**config.mk**
```make
export PLATFORM = asap7
export DESIGN_NAME = mmio_io_ctrl
export DESIGN_NICKNAME = d
export VERILOG_FILES = /design/src/rtl/mmio_io_pkg.sv /design/src/rtl/mmio_io_ctrl_key_event_fifo.sv /design/src/rtl/mmio_io_ctrl.sv
export SDC_FILE = /design/constraint.sdc
export NUM_CORES = 1
export LEC_CHECK = 0
export BUFFER_PORTS_ARGS = -buffer_cell BUFx2_ASAP7_75t_R
export CAP_MARGIN = 5
export CELL_PAD_IN_SITES_DETAIL_PLACEMENT = 0
export CELL_PAD_IN_SITES_GLOBAL_PLACEMENT = 1
export CORE_MARGIN = 1
export CORE_UTILIZATION = 43
export CORNER = BC
export CTS_CLUSTER_SIZE = 24
export DETAILED_ROUTE_END_ITERATION = 7
export PLACE_DENSITY = 0.8
export SLEW_MARGIN = 20
export SYNTH_ARGS = -nofsm -noshare
export SYNTH_HDL_FRONTEND = slang
export SYNTH_HIERARCHICAL = 1
export SYNTH_MINIMUM_KEEP_SIZE = 0
export SYNTH_SLANG_ARGS = --single-unit
```
**constraint.sdc**
```tcl
# times in ps, capacitances in fF
create_clock -name clk -period 450 [get_ports clk]
set_input_delay 45 -clock clk [delete_from_list [all_inputs] [get_ports clk]]
set_output_delay 45 -clock clk [all_outputs]
set_load 10 [all_outputs]
```
**src/rtl/mmio_io_pkg.sv**
```systemverilog
// Shared definitions for the MMIO I/O controller: register offsets, bit indices, encodings.
// Latency: n/a (definitions only).
// Backpressure: n/a.
package mmio_io_pkg;

  // Byte offsets inside the 256-byte window (decoded on addr[7:2])
  localparam logic [7:0] OFF_STATUS = 8'h00;
  localparam logic [7:0] OFF_KEY    = 8'h04;
  localparam logic [7:0] OFF_NUM    = 8'h08;
  localparam logic [7:0] OFF_LED    = 8'h0C;
  localparam logic [7:0] OFF_VGA    = 8'h10;
  localparam logic [7:0] OFF_CTRL   = 8'h14;

  // STATUS bit positions
  localparam int ST_NUM_VALID = 0;
  localparam int ST_NOT_EMPTY = 1;
  localparam int ST_OVERFLOW  = 2;
  localparam int ST_COUNT_LO  = 4;
  localparam int ST_IRQ_MASK  = 8;

  // CTRL bit positions
  localparam int CTRL_CLR_OVF  = 0;
  localparam int CTRL_FLUSH    = 1;
  localparam int CTRL_IRQ_MASK = 2;

  // Result shown by the VGA block
  typedef enum logic [1:0] {
    VGA_NONE = 2'd0,
    VGA_ODD  = 2'd1,
    VGA_EVEN = 2'd2
  } vga_result_e;

  // Occupancy counter needs one bit more than the pointers to represent "full"
  function automatic int fifo_cnt_w(input int depth);
    return $clog2(depth) + 1;
  endfunction

endpackage

```
**src/rtl/mmio_io_ctrl_key_event_fifo.sv**
```systemverilog
// Synchronous key-event FIFO with push/pop/flush and drop-on-full overflow pulse.
// Latency: push visible at head one cycle later; head is combinational from storage.
// Backpressure: none; a push into a full FIFO without a simultaneous pop is dropped and flagged.
import mmio_io_pkg::*;

module key_event_fifo #(
  parameter int DEPTH = 8,
  parameter int W     = 8
) (
  input  logic                         clk,
  input  logic                         rst,
  input  logic                         push,
  input  logic [W-1:0]                 push_dat,
  input  logic                         pop,
  input  logic                         flush,
  output logic [W-1:0]                 head_dat,
  output logic                         empty,
  output logic                         full,
  output logic [fifo_cnt_w(DEPTH)-1:0] count,
  output logic                         ovf_pulse
);

  localparam int PW = $clog2(DEPTH);
  localparam int CW = fifo_cnt_w(DEPTH);

  logic [W-1:0]  mem [DEPTH];
  logic [PW-1:0] wr_ptr;
  logic [PW-1:0] rd_ptr;
  logic          do_pop;
  logic          do_push;

  assign empty    = (count == '0);
  assign full     = (count == CW'(DEPTH));
  assign head_dat = mem[rd_ptr];
  // A pop frees a slot in the same cycle, so a full FIFO can still accept a push
  assign do_pop    = pop && !empty;
  assign do_push   = push && (!full || do_pop);
  assign ovf_pulse = push && full && !do_pop && !flush;

  // Storage write; no reset needed since count gates every read
  always_ff @(posedge clk) begin
    if (do_push) mem[wr_ptr] <= push_dat;
  end

  // Pointer and occupancy update; flush overrides any same-cycle push/pop
  always_ff @(posedge clk) begin
    if (!rst || flush) begin
      wr_ptr <= '0;
      rd_ptr <= '0;
      count  <= '0;
    end else begin
      if (do_push) wr_ptr <= wr_ptr + PW'(1);
      if (do_pop)  rd_ptr <= rd_ptr + PW'(1);
      if (do_push && !do_pop)      count <= count + CW'(1);
      else if (do_pop && !do_push) count <= count - CW'(1);
    end
  end

endmodule

```
**src/rtl/mmio_io_ctrl.sv**
```systemverilog
// MMIO controller: key FIFO, number buffer, LED and VGA-result registers for the CPU bus.
// Latency: reads return one cycle after bus_re; writes land at the bus_we edge.
// Backpressure: none on the bus; key events are dropped (overflow flagged) when the FIFO is full.
// Optional: define MMIO_IRQ_EN to add irq_out and the CTRL[2]/STATUS[8] IRQ mask.
import mmio_io_pkg::*;

module mmio_io_ctrl #(
  parameter logic [31:0] BASE_ADDR  = 32'hFFFF_0000,
  parameter int          FIFO_DEPTH = 8,
  parameter int          LED_W      = 16
) (
  input  logic             clk,
  input  logic             rst,
  input  logic [31:0]      bus_addr,
  input  logic             bus_re,
  input  logic             bus_we,
  input  logic [31:0]      bus_wdata,
  output logic             bus_hit,
  output logic [31:0]      bus_rdata,
  input  logic [7:0]       scancode_in,
  input  logic             key_pressed_in,
  input  logic [31:0]      num_in,
  input  logic             num_valid_in,
  output logic             num_read_ack,
  output logic [LED_W-1:0] led_out,
  output logic [1:0]       vga_result_out
`ifdef MMIO_IRQ_EN
  ,
  output logic             irq_out
`endif
);

  localparam int CW = fifo_cnt_w(FIFO_DEPTH);

  logic [7:0]    off;
  logic          rd_en;
  logic          wr_en;
  logic          key_pop;
  logic          ctrl_wr;
  logic          flush;
  logic [7:0]    head_dat;
  logic          fifo_empty;
  logic          fifo_full;
  logic [CW-1:0] fifo_count;
  logic          ovf_pulse;
  logic          ovf_q;
  logic [3:0]    cnt_sat;
  logic [31:0]   status_val;
  logic [31:0]   rd_mux;
  vga_result_e   vga_q;
  logic          unused_bits;

  assign bus_hit = (bus_addr[31:8] == BASE_ADDR[31:8]);
  assign off     = {bus_addr[7:2], 2'b00};
  // A write in the same cycle as a read suppresses the read entirely
  assign rd_en   = bus_re && bus_hit && !bus_we;
  assign wr_en   = bus_we && bus_hit;
  assign key_pop = rd_en && (off == OFF_KEY);
  assign ctrl_wr = wr_en && (off == OFF_CTRL);
  assign flush   = ctrl_wr && bus_wdata[CTRL_FLUSH];

  assign vga_result_out = vga_q;
  assign unused_bits    = ^{bus_addr[1:0], bus_wdata};

  key_event_fifo #(.DEPTH(FIFO_DEPTH), .W(8)) u_fifo (
    .clk      (clk),
    .rst      (rst),
    .push     (key_pressed_in),
    .push_dat (scancode_in),
    .pop      (key_pop),
    .flush    (flush),
    .head_dat (head_dat),
    .empty    (fifo_empty),
    .full     (fifo_full),
    .count    (fifo_count),
    .ovf_pulse(ovf_pulse)
  );

`ifdef MMIO_IRQ_EN
  logic irq_mask_q;

  // IRQ mask lives in CTRL[2]; starts masked
  always_ff @(posedge clk) begin
    if (!rst)         irq_mask_q <= 1'b1;
    else if (ctrl_wr) irq_mask_q <= bus_wdata[CTRL_IRQ_MASK];
  end

  // Level interrupt: pending key or number, unless masked
  always_ff @(posedge clk) begin
    if (!rst) irq_out <= 1'b0;
    else      irq_out <= !irq_mask_q && (!fifo_empty || num_valid_in);
  end
`endif

  // STATUS word assembly; count saturates into its 4-bit field
  always_comb begin
    if (32'(fifo_count) > 32'd15) cnt_sat = 4'hF;
    else                          cnt_sat = 4'(fifo_count);
    status_val = '0;
    status_val[ST_NUM_VALID]     = num_valid_in;
    status_val[ST_NOT_EMPTY]     = !fifo_empty;
    status_val[ST_OVERFLOW]      = ovf_q;
    status_val[ST_COUNT_LO +: 4] = cnt_sat;
`ifdef MMIO_IRQ_EN
    status_val[ST_IRQ_MASK]      = irq_mask_q;
`endif
  end

  // Read mux; KEY returns 0 when empty so a racing push is never observed early
  always_comb begin
    rd_mux = '0;
    case (off)
      OFF_STATUS: rd_mux = status_val;
      OFF_KEY:    rd_mux = fifo_empty ? 32'd0 : {24'd0, head_dat};
      OFF_NUM:    rd_mux = num_in;
      OFF_LED:    rd_mux = 32'(led_out);
      OFF_VGA:    rd_mux = {30'd0, vga_q};
      default:    rd_mux = '0;
    endcase
  end

  // Registered read data and number-buffer acknowledge
  always_ff @(posedge clk) begin
    if (!rst) begin
      bus_rdata    <= '0;
      num_read_ack <= 1'b0;
    end else begin
      if (rd_en) bus_rdata <= rd_mux;
      num_read_ack <= rd_en && (off == OFF_NUM) && num_valid_in;
    end
  end

  // LED and VGA-result registers
  always_ff @(posedge clk) begin
    if (!rst) begin
      led_out <= '0;
      vga_q   <= VGA_NONE;
    end else begin
      if (wr_en && (off == OFF_LED)) led_out <= bus_wdata[LED_W-1:0];
      if (wr_en && (off == OFF_VGA)) vga_q   <= vga_result_e'(bus_wdata[1:0]);
    end
  end

  // Sticky overflow flag; a new drop beats a same-cycle clear
  always_ff @(posedge clk) begin
    if (!rst)                                      ovf_q <= 1'b0;
    else if (ovf_pulse)                            ovf_q <= 1'b1;
    else if (ctrl_wr && bus_wdata[CTRL_CLR_OVF])   ovf_q <= 1'b0;
  end

endmodule

```
==> results_dict.tcl, run 1 <==
set metrics [dict create \
    instances_no_fill 1015 \
    finalCritPeriodShare 0.645 \
    io_buffer_count 143 \
    cts_max_level 4 \
    fin_area_um2 111 \
    ctsResizeCount 0 \
    outcome "completed" \
    drt_iter0_drc 139 \
    place_congestion 0.550 \
    dp_hpwl_um 1530 \
    firstDrtPassIters 4 \
    syn_nets 889 \
    fp.dieH_um 16.9 \
    crit_type "in -> out" \
    initial_core_util 0.441 \
    coreArea_um2 216 \
    maxCapViolations 0 \
    power_mw 1.28 \
    post-place-ws_ps 117 \
    die_x_um 16.9 \
    track_usage 0.0917 \
    grt_use_m2 0.229 \
    crit_arrival_ps 245 \
    first_global_vias 6458 \
    drcViolationCount 0 \
    cts_root_buffer "BUFx4" \
    use_m3 0.162 \
    syn_area_um2 95.0 \
    syn_area_per_cell_um2 0.122 \
    peakVddDrop_mv 3.37 \
    yosysWarnings 33 \
    fillers 1178 \
    tightestPinTransition_ps 171 \
    crit_path_end_kind "primary output" \
    top_usage_layer "M2" \
    dp_cells 980 \
    clk_latency_ps 63 \
    drive_gt1_frac 0.366 \
    postLayoutCoreUtil 0.513 \
    hold_path_class "in -> reg" \
    rsz0062_at_grt "no" \
    areaGrowthSynthToFinish_pct 16.5 \
    drt-total-wl_um 2190 \
    synth_cells 778 \
    fmax_ghz 3.45 \
    cp-start-kind "input port" \
    vias 7273 \
    viasPerCell 7.17 \
    postPlaceCellArea_um2 105 \
    ant_nets 0 \
    grt_use_m4 0.0278 \
    wire_per_inst_um 2.16 \
    slew_headroom 0.466 \
    antenna_cells 0 \
    clock_path_buffers 2 \
    grt.overflow.total 0 \
    clk_pin_slew_ps 11 \
    tns_ps 0 \
    skew_ps 4.14 \
    grt_pass1_wl_um 3320 \
    io_pins 162 \
    nNetsFinal 1005 \
    path_max_fanout 68 \
    crit_required_ps 405 \
    cts_sinks 129 \
    hold_ws_ps 3.55 \
    drv_slew 0 \
    rows 54 \
    hold_viol 0 \
    setup_viol 0 \
    die_area_um2 284 \
    grt_max_degree 69 \
    p_leak_nw 73.4 \
    period_needed_ps 290 \
    cts_buffers 17 \
    powerDensity_mw_per_mm2 11600 \
    cts_tree "built" \
    timing.final.ws_setup_ps 160 \
]
==> cell usage in the layout, fill, tap and decap left out, types with 10 or more instances in the layout <==
master	count
AND2x2	10
AND3x1	70
AND4x1	28
AO21x1	78
AO21x2	41
AOI21x1	19
BUFx10	16
BUFx2	148
DFFHQNx1	129
INVx1	140
NAND2x1	40
NOR2x1	19
OA211x2	57
OA21x2	24
OR3x1	14
==> where the power goes <==
group          total (mW)  switching (mW)  internal [mW]
registers           0.538          0.0302          0.507
clock network       0.529           0.194          0.335
logic               0.217           0.107          0.110
total                1.28           0.331          0.953
==> final timing paths <==
kind	startpoint	end	slack (ps)	cells past startpoint
setup / recovery	bus_addr[22]	bus_hit	160	7
hold / removal	bus_wdata[14]	led_out[14]	4	2
setup reg to reg	register	bus_rdata[3]	190	6
hold reg to reg	ovf_q	ovf_q	42	1
==> worst max-delay path, stage by stage <==
cell     delay, ps
BUFx2           10
AND4x1          24
NAND2x1         13
NOR3x2          12
BUFx3           56
AND2x2          31
BUFx2           27
==> layout make-up <==
class                           count  area, um^2  share of cell area
Clock buffer                       25        5.21              0.0470
Tap cell                          108        3.15              0.0284
Multi-Input combinational cell    456        46.9               0.423
Inverter                          140        6.12              0.0553
Sequential cell                   129        37.6               0.340
Clock inverter                      7       0.685             0.00619
Timing Repair Buffer              150        11.1              0.0998
==> registers in the layout, summed over array words and instances, names as in the netlist, 2 cells and up, named ones only <==
name            flops
u_fifo/mem         64
bus_rdata          32
led_out            16
u_fifo/count        4
u_fifo/rd_ptr       3
u_fifo/wr_ptr       3
vga_result_out      2
==> metal layers <==
metal / wire length [um] / vias to the layer above / share of wire
M7: 0 / - / 0
M6: 0 / 0 / 0
M5: 90 / 0 / 0.041
M4: 204 / 80 / 0.093
M3: 962 / 408 / 0.44
M2: 936 / 3868 / 0.43
M1: - / 2917 / -
==> timing repair <==
item | 4_1_cts | 5_1_grt
hold buffers | 1 | 2
setup buffers | 0 | 0
endpoints found under the hold margin | 1 | 2
No activity file was read; power rests on OpenSTA's default activity.
==> run 2, diff against run 1 <==
--- a/config.mk
+++ b/config.mk
@@ -5,16 +5,17 @@
 export SDC_FILE = /design/constraint.sdc
 export NUM_CORES = 1
 export LEC_CHECK = 0
+export ABC_AREA = 1
 export BUFFER_PORTS_ARGS = -buffer_cell BUFx2_ASAP7_75t_R
 export CAP_MARGIN = 5
 export CELL_PAD_IN_SITES_DETAIL_PLACEMENT = 0
 export CELL_PAD_IN_SITES_GLOBAL_PLACEMENT = 1
 export CORE_MARGIN = 1
-export CORE_UTILIZATION = 43
+export CORE_UTILIZATION = 39
 export CORNER = BC
 export CTS_CLUSTER_SIZE = 24
 export DETAILED_ROUTE_END_ITERATION = 7
-export PLACE_DENSITY = 0.8
+export PLACE_DENSITY = 0.76
 export SLEW_MARGIN = 20
 export SYNTH_ARGS = -nofsm -noshare
 export SYNTH_HDL_FRONTEND = slang
==> constraint.sdc (replaced) <==
# times in ps, capacitances in fF
create_clock -name clk -period 260 [get_ports clk]
set_input_delay 26 -clock clk [delete_from_list [all_inputs] [get_ports clk]]
set_output_delay 26 -clock clk [all_outputs]
set_load 10 [all_outputs]
==> run 2 against run 1 <==
Against the previous run:
- global-route usage decreased by 0.28 points
- clock skew increased by 1.8 ps
- total power increased by 69%
- utilization increased by 1.5 points
- design area increased by 19%
- setup slack got worse by 120 ps
- sequential power increased by 73%
- die area increased by 13%
==> results_dict.tcl, run 2 <==
set metrics [dict create \
    drt-total-wl_um 2350 \
    drt-m2-wl_um 953 \
    postPlaceCellArea_um2 114 \
    fmax_ghz 4.58 \
    crit_path_end_kind "register" \
    pwr-share-clk 0.398 \
    crit_arrival_ps 271 \
    skew_ps 5.91 \
    clock_path_buffers 2 \
    setup_viol 0 \
    synth_most_common_cell "AO21x1" \
    multi_input_area_um2 54.7 \
    power.switching_mw 0.654 \
    dp_hpwl_um 1640 \
    ys.flop_type "DFFHQNx1" \
    r2r_cells 10 \
    clk_latency_ps 65 \
    synth_area_leaders "DFFHQNx1, AO21x1, NAND2x1" \
    cts_setup_buffers 0 \
    viasPerCell 6.50 \
    post-place-ws_ps -1.59 \
    maxCapViolations 0 \
    layout_commonest_cell "BUFx2" \
    cts_root_buffer "BUFx4" \
    crit_type "reg -> reg" \
    crit_required_ps 313 \
    drive_gt1_frac 0.391 \
    drt_iter0_drc 130 \
    initial_core_util 0.398 \
    tightestPinTransition_ps 91.2 \
    hold_viol 0 \
    io_buffer_count 143 \
    yosysSeqAreaShare 0.380 \
    ctsResizeCount 0 \
    power_mw 2.17 \
    p_leak_nw 84.1 \
    p_comb_frac 0.174 \
    period_needed_ps 218 \
    synth_top_area_frac 0.380 \
    r2r-end "bus_rdata[4]" \
    wire_per_inst_um 1.94 \
    powerDensity_mw_per_mm2 16600 \
    coreArea_um2 249 \
    drcViolationCount 0 \
    areaGrowthSynthToFinish_pct 32.5 \
    cts_buffers 17 \
    syn_nets 896 \
    peakVddDrop_mv 5.93 \
    rows 58 \
    cp-start-kind "register" \
    io_pins 162 \
    syn_area_per_cell_um2 0.126 \
    antenna_cells 0 \
    min_from "bus_re" \
    hold_path_class "in -> reg" \
    cts_tree "built" \
    cts_hold_buf 137 \
    top_register "u_fifo/mem" \
    ys_types 31 \
    drv_slew 0 \
    largest_reg_flops 64 \
    cts_sinks 129 \
    slew_headroom 0.715 \
    ys_ff_latch 129 \
    grt_max_degree 33 \
    route.m4.wl_um 223 \
    first_global_vias 7395 \
    reg_top3 "u_fifo/mem: 64 flops, bus_rdata: 32 flops, led_out: 16 flops" \
    grt_pass1_wl_um 3690 \
    hold_path_depth 4 \
    timing.final.ws_setup_ps 41.8 \
    grt.overflow.total 0 \
    min_to "bus_rdata[12]" \
    final_cell_mix "BUFx2, AO21x1, DFFHQNx1" \
    hold_ws_ps 1.69 \
    ant_nets 0 \
    fp.dieH_um 17.9 \
    path_max_fanout 20 \
    vias 7885 \
    p_int_mw 1.52 \
    die_x_um 17.9 \
    fillers 1303 \
    track_usage 0.0889 \
    rsz0062_at_grt "no" \
    outcome "completed" \
    firstDrtPassIters 3 \
    fin_area_um2 131 \
    nNetsFinal 1195 \
    r2r_slack_ps 42 \
    cts_max_level 4 \
    seq_area_um2 37.6 \
    wl_m3_um 1110 \
    yosysWarnings 33 \
    synth_cells 785 \
    power_frac_seq 0.428 \
    synth_common_cells "AO21x1, DFFHQNx1, NAND2x1" \
    synthArstFlopShare 0 \
    tns_ps 0 \
    die_area_um2 322 \
    place_congestion 0.554 \
    switching_share 0.301 \
    finalCritPeriodShare 0.839 \
    yosysTopAreaCell "DFFHQNx1" \
    syn_area_um2 99.0 \
    clk_pin_slew_ps 15 \
]
## run 2: critical path, cell delays in order, from the launching register on
cell	delay, ps
DFFHQNx1	40
INVx1	25
BUFx6f	26
AO21x1	20
AO21x1	16
AO21x1	16
NAND2x1	14
NAND2x1	9
NAND3x1	16
NOR2x1	12
NOR2x1	8
## run 2: per-layer routing
metal,global-route usage,share of wire,up-vias
M1,-,-,3207
M2,0.211,0.41,4193
M3,0.175,0.47,405
M4,0.0263,0.095,76
M5,0.0211,0.029,4
M6,0,0,0
M7,0,0,-
## run 2: cell type report
class,count,area share
timing repair buffer,319,0.184
tap,116,0.0258
inverter,90,0.0312
multi-input combinational,527,0.417
clock buffer,17,0.0257
sequential,129,0.287
clock inverter,15,0.0295
## run 2: power by group through the flow
stage                     registers [mW]  clock network [mW]  logic, mW
after global routing               0.934               0.900      0.394
after detailed placement           0.955                   0      0.329
after floorplan                    0.950                   0      0.267
final                              0.929               0.866      0.378
after CTS                          0.930               0.876      0.375
after global placement             0.955                   0      0.327
## run 2: cell families after synthesis
family | count (synthesis) | synth area share
AO/OA/AOI/OAI | 292 | 0.306
AND/OR/NAND/NOR | 234 | 0.238
buffers and inverters | 129 | 0.0742
adder cells (fa/ha/maj) | 1 | 0.00206
flip-flops | 129 | 0.380
## run 2: worst max path at each step
stage | cells past startpoint | slack [ps] | end | start
6_report | 10 | 42 | bus_rdata[4] | register
5_1_grt | 10 | 33 | bus_rdata[4] | register
4_1_cts | 10 | 45 | bus_rdata[4] | register
3_5_place_dp | 15 | -2 | u_fifo/mem[0][3] | bus_addr[8]
3_3_place_gp | 15 | -2 | u_fifo/mem[6][3] | bus_addr[8]
2_1_floorplan | 17 | -35 | u_fifo/count[2] | bus_addr[8]
## run 2: per-stage QoR
| stage | utilization | instances |
|---|---|---|
| finish | 0.528 | 1213 |
| global route | 0.528 | 1213 |
| CTS | 0.526 | 1207 |
| detailed placement | 0.457 | 1038 |
| global placement | 0.457 | 1038 |
| floorplan | - | 785 |
==> run 3, diff against run 2 <==
--- a/config.mk
+++ b/config.mk
@@ -5,7 +5,7 @@
 export SDC_FILE = /design/constraint.sdc
 export NUM_CORES = 1
 export LEC_CHECK = 0
-export ABC_AREA = 1
+export ABC_AREA = 0
 export BUFFER_PORTS_ARGS = -buffer_cell BUFx2_ASAP7_75t_R
 export CAP_MARGIN = 5
 export CELL_PAD_IN_SITES_DETAIL_PLACEMENT = 0
@@ -15,7 +15,7 @@
 export CORNER = BC
 export CTS_CLUSTER_SIZE = 24
 export DETAILED_ROUTE_END_ITERATION = 7
-export PLACE_DENSITY = 0.76
+export PLACE_DENSITY = 0.77
 export SLEW_MARGIN = 20
 export SYNTH_ARGS = -nofsm -noshare
 export SYNTH_HDL_FRONTEND = slang
==> constraint.sdc (replaced) <==
# times in ps, capacitances in fF
create_clock -name clk -period 190 [get_ports clk]
set_input_delay 19 -clock clk [delete_from_list [all_inputs] [get_ports clk]]
set_output_delay 19 -clock clk [all_outputs]
set_load 10 [all_outputs]
==> run 3 against run 2 <==
Against the previous run:
- the run now ends with setup timing unresolved
- total power up 50%
- sequential share of layout area up 0.13 points
- clock power up 48%
- maximum frequency up 7.1%
- sequential power up 37%
- register-to-register slack worse by 56 ps
- die area down 3.5%
- clock-buffer cell count up 6
- non-clock buffer count up 41
- global-route usage up 0.49 points
- critical path type unchanged
- critical endpoint is now u_fifo/count[2]
==> results_dict.tcl, run 3 (synthesis gave the netlist of run 1 again) <==
set metrics [dict create \
    outcome "finished with violations" \
    violations "setup timing" \
    r2r_slack_ps -14 \
    die_x_um 17.6 \
    drt_iter0_drc 173 \
    instances_no_fill 1231 \
    p_leak_nw 93.4 \
    clk_pin_slew_ps 14 \
    vias 8229 \
    final_cell_mix "BUFx2, INVx1, DFFHQNx1" \
    drt-total-wl_um 2440 \
    slew_headroom 0.647 \
    crit_required_ps 246 \
    skew_ps 4.30 \
    firstDrtPassIters 4 \
    coreArea_um2 239 \
    die_area_um2 310 \
    track_usage 0.0938 \
    clock_path_buffers 2 \
    rsz0062_at_grt "yes" \
    r2r-end "u_fifo/count[2]" \
    hold_viol 0 \
    cts_max_level 4 \
    ant_nets 0 \
    hold_path_depth 4 \
    initial_core_util 0.397 \
    grt_pass1_wl_um 3720 \
    io_pins 162 \
    peakVddDrop_mv 9.45 \
    wire_per_inst_um 1.98 \
    crit_arrival_ps 260 \
    drcViolationCount 0 \
    grt_max_degree 69 \
    antenna_cells 0 \
    largest_reg_flops 64 \
    tightestPinTransition_ps 113 \
    finalCritPeriodShare 1.07 \
    r2r_start "u_fifo/count[1]" \
    clk_latency_ps 63 \
    top_register "u_fifo/mem" \
    crit_type "reg -> reg" \
    r2r_cells 9 \
    post-place-ws_ps -59.4 \
    viasPerCell 6.68 \
    nNetsFinal 1215 \
    hold_ws_ps 3.80 \
    place_congestion 0.557 \
    cts_tree "built" \
    fp.dieH_um 17.6 \
    cp-start-kind "register" \
    dp_cells 1057 \
    dp_hpwl_um 1680 \
    cts_root_buffer "BUFx4" \
    rows 57 \
    cts_sinks 129 \
    period_needed_ps 204 \
    timing.final.ws_setup_ps -13.8 \
    areaGrowthSynthToFinish_pct 37.6 \
    grt.overflow.total 0 \
    powerDensity_mw_per_mm2 24900 \
    maxCapViolations 0 \
    path_max_fanout 2 \
    cts_buffers 17 \
    io_buffer_count 143 \
    hold_path_class "in -> reg" \
    reg_top3 "u_fifo/mem: 64 flops, bus_rdata: 32 flops, led_out: 16 flops" \
    min_from "scancode_in[0]" \
    crit_path_end_kind "register" \
    drv_slew 0 \
    fmax_ghz 4.91 \
    power_mw 3.25 \
    fillers 1256 \
    drive_gt1_frac 0.500 \
    layout_commonest_cell "BUFx2" \
    first_global_vias 7496 \
    min_to "u_fifo/mem[6][0]" \
    setup_viol 23 \
]
## run 3: changes by cell type in the layout (fill, tap and decap cells not counted), moves of 39 or more
cell     before  now
INVx1        85  137
OA211x2       0   57
OAI21x1      71    2
AO21x2        2   41
AO21x1      145   78
AND3x1        5   70
NAND2x1      94   31
## run 3: where the power goes
group / leakage (nW) / internal [mW] / switching, mW
Sequential: 21.1 / 1.20 / 0.0629
Clock: 5.60 / 0.786 / 0.491
Combinational: 66.6 / 0.396 / 0.315
## run 3: layout make-up
class                      count  area (um^2)  share of cell area
clock buffer                  23         5.02              0.0384
clock inverter                 9         1.56              0.0119
inverter                     140         6.20              0.0474
multi-input combinational    456         47.6               0.364
sequential                   129         37.7               0.288
tap                          114         3.32              0.0254
timing repair buffer         360         29.4               0.225
## run 3: worst max path at each step
stage,startpoint,to,slack (ps)
global placement,bus_addr[13],u_fifo/count[2],-57
CTS,u_fifo/count[2],u_fifo/count[2],-16
floorplan,bus_addr[30],u_fifo/count[2],-98
global route,u_fifo/count[1],u_fifo/count[2],-18
finish,u_fifo/count[1],u_fifo/count[2],-14
detailed placement,bus_addr[13],u_fifo/count[2],-59
## run 3: per-stage QoR
step | instance area, um^2 | utilization | setup TNS, ps
6_report | 131 | 0.546 | -63.2
3_3_place_gp | 112 | 0.469 | -4162
5_1_grt | 131 | 0.546 | -130
2_1_floorplan | 95.6 | - | -4658
4_1_cts | 130 | 0.541 | -20.1
3_5_place_dp | 112 | 0.469 | -4104
## run 3: worst max-delay path: stages (launching register included)
cell and delay [ps]:
DFFHQNx2 45, AND5x2 31, AO31x2 21, INVx2 7, FAx1 19, INVx1 9
OR4x1 26, BUFx3 15, NAND3x1 8, AO21x2 16
## run 3: repair_timing
action / 4_1_cts / 5_1_grt
setup endpoints to repair: 7 / 56
setup buffers: 2 / 2
resized for setup: 13 / 12
hold buffers: 129 / 6
endpoints found under the hold margin: 112 / 6
pin swaps: 24 / 14
gates cloned: 2 / 1
## run 3: layer usage
metal	wire length [um]	vias up	GRT usage
M7	0	-	0
M6	0	0	0
M5	76	0	0.0295
M2	1030	4342	0.232
M3	1100	474	0.176
M1	-	3337	-
M4	233	76	0.0225
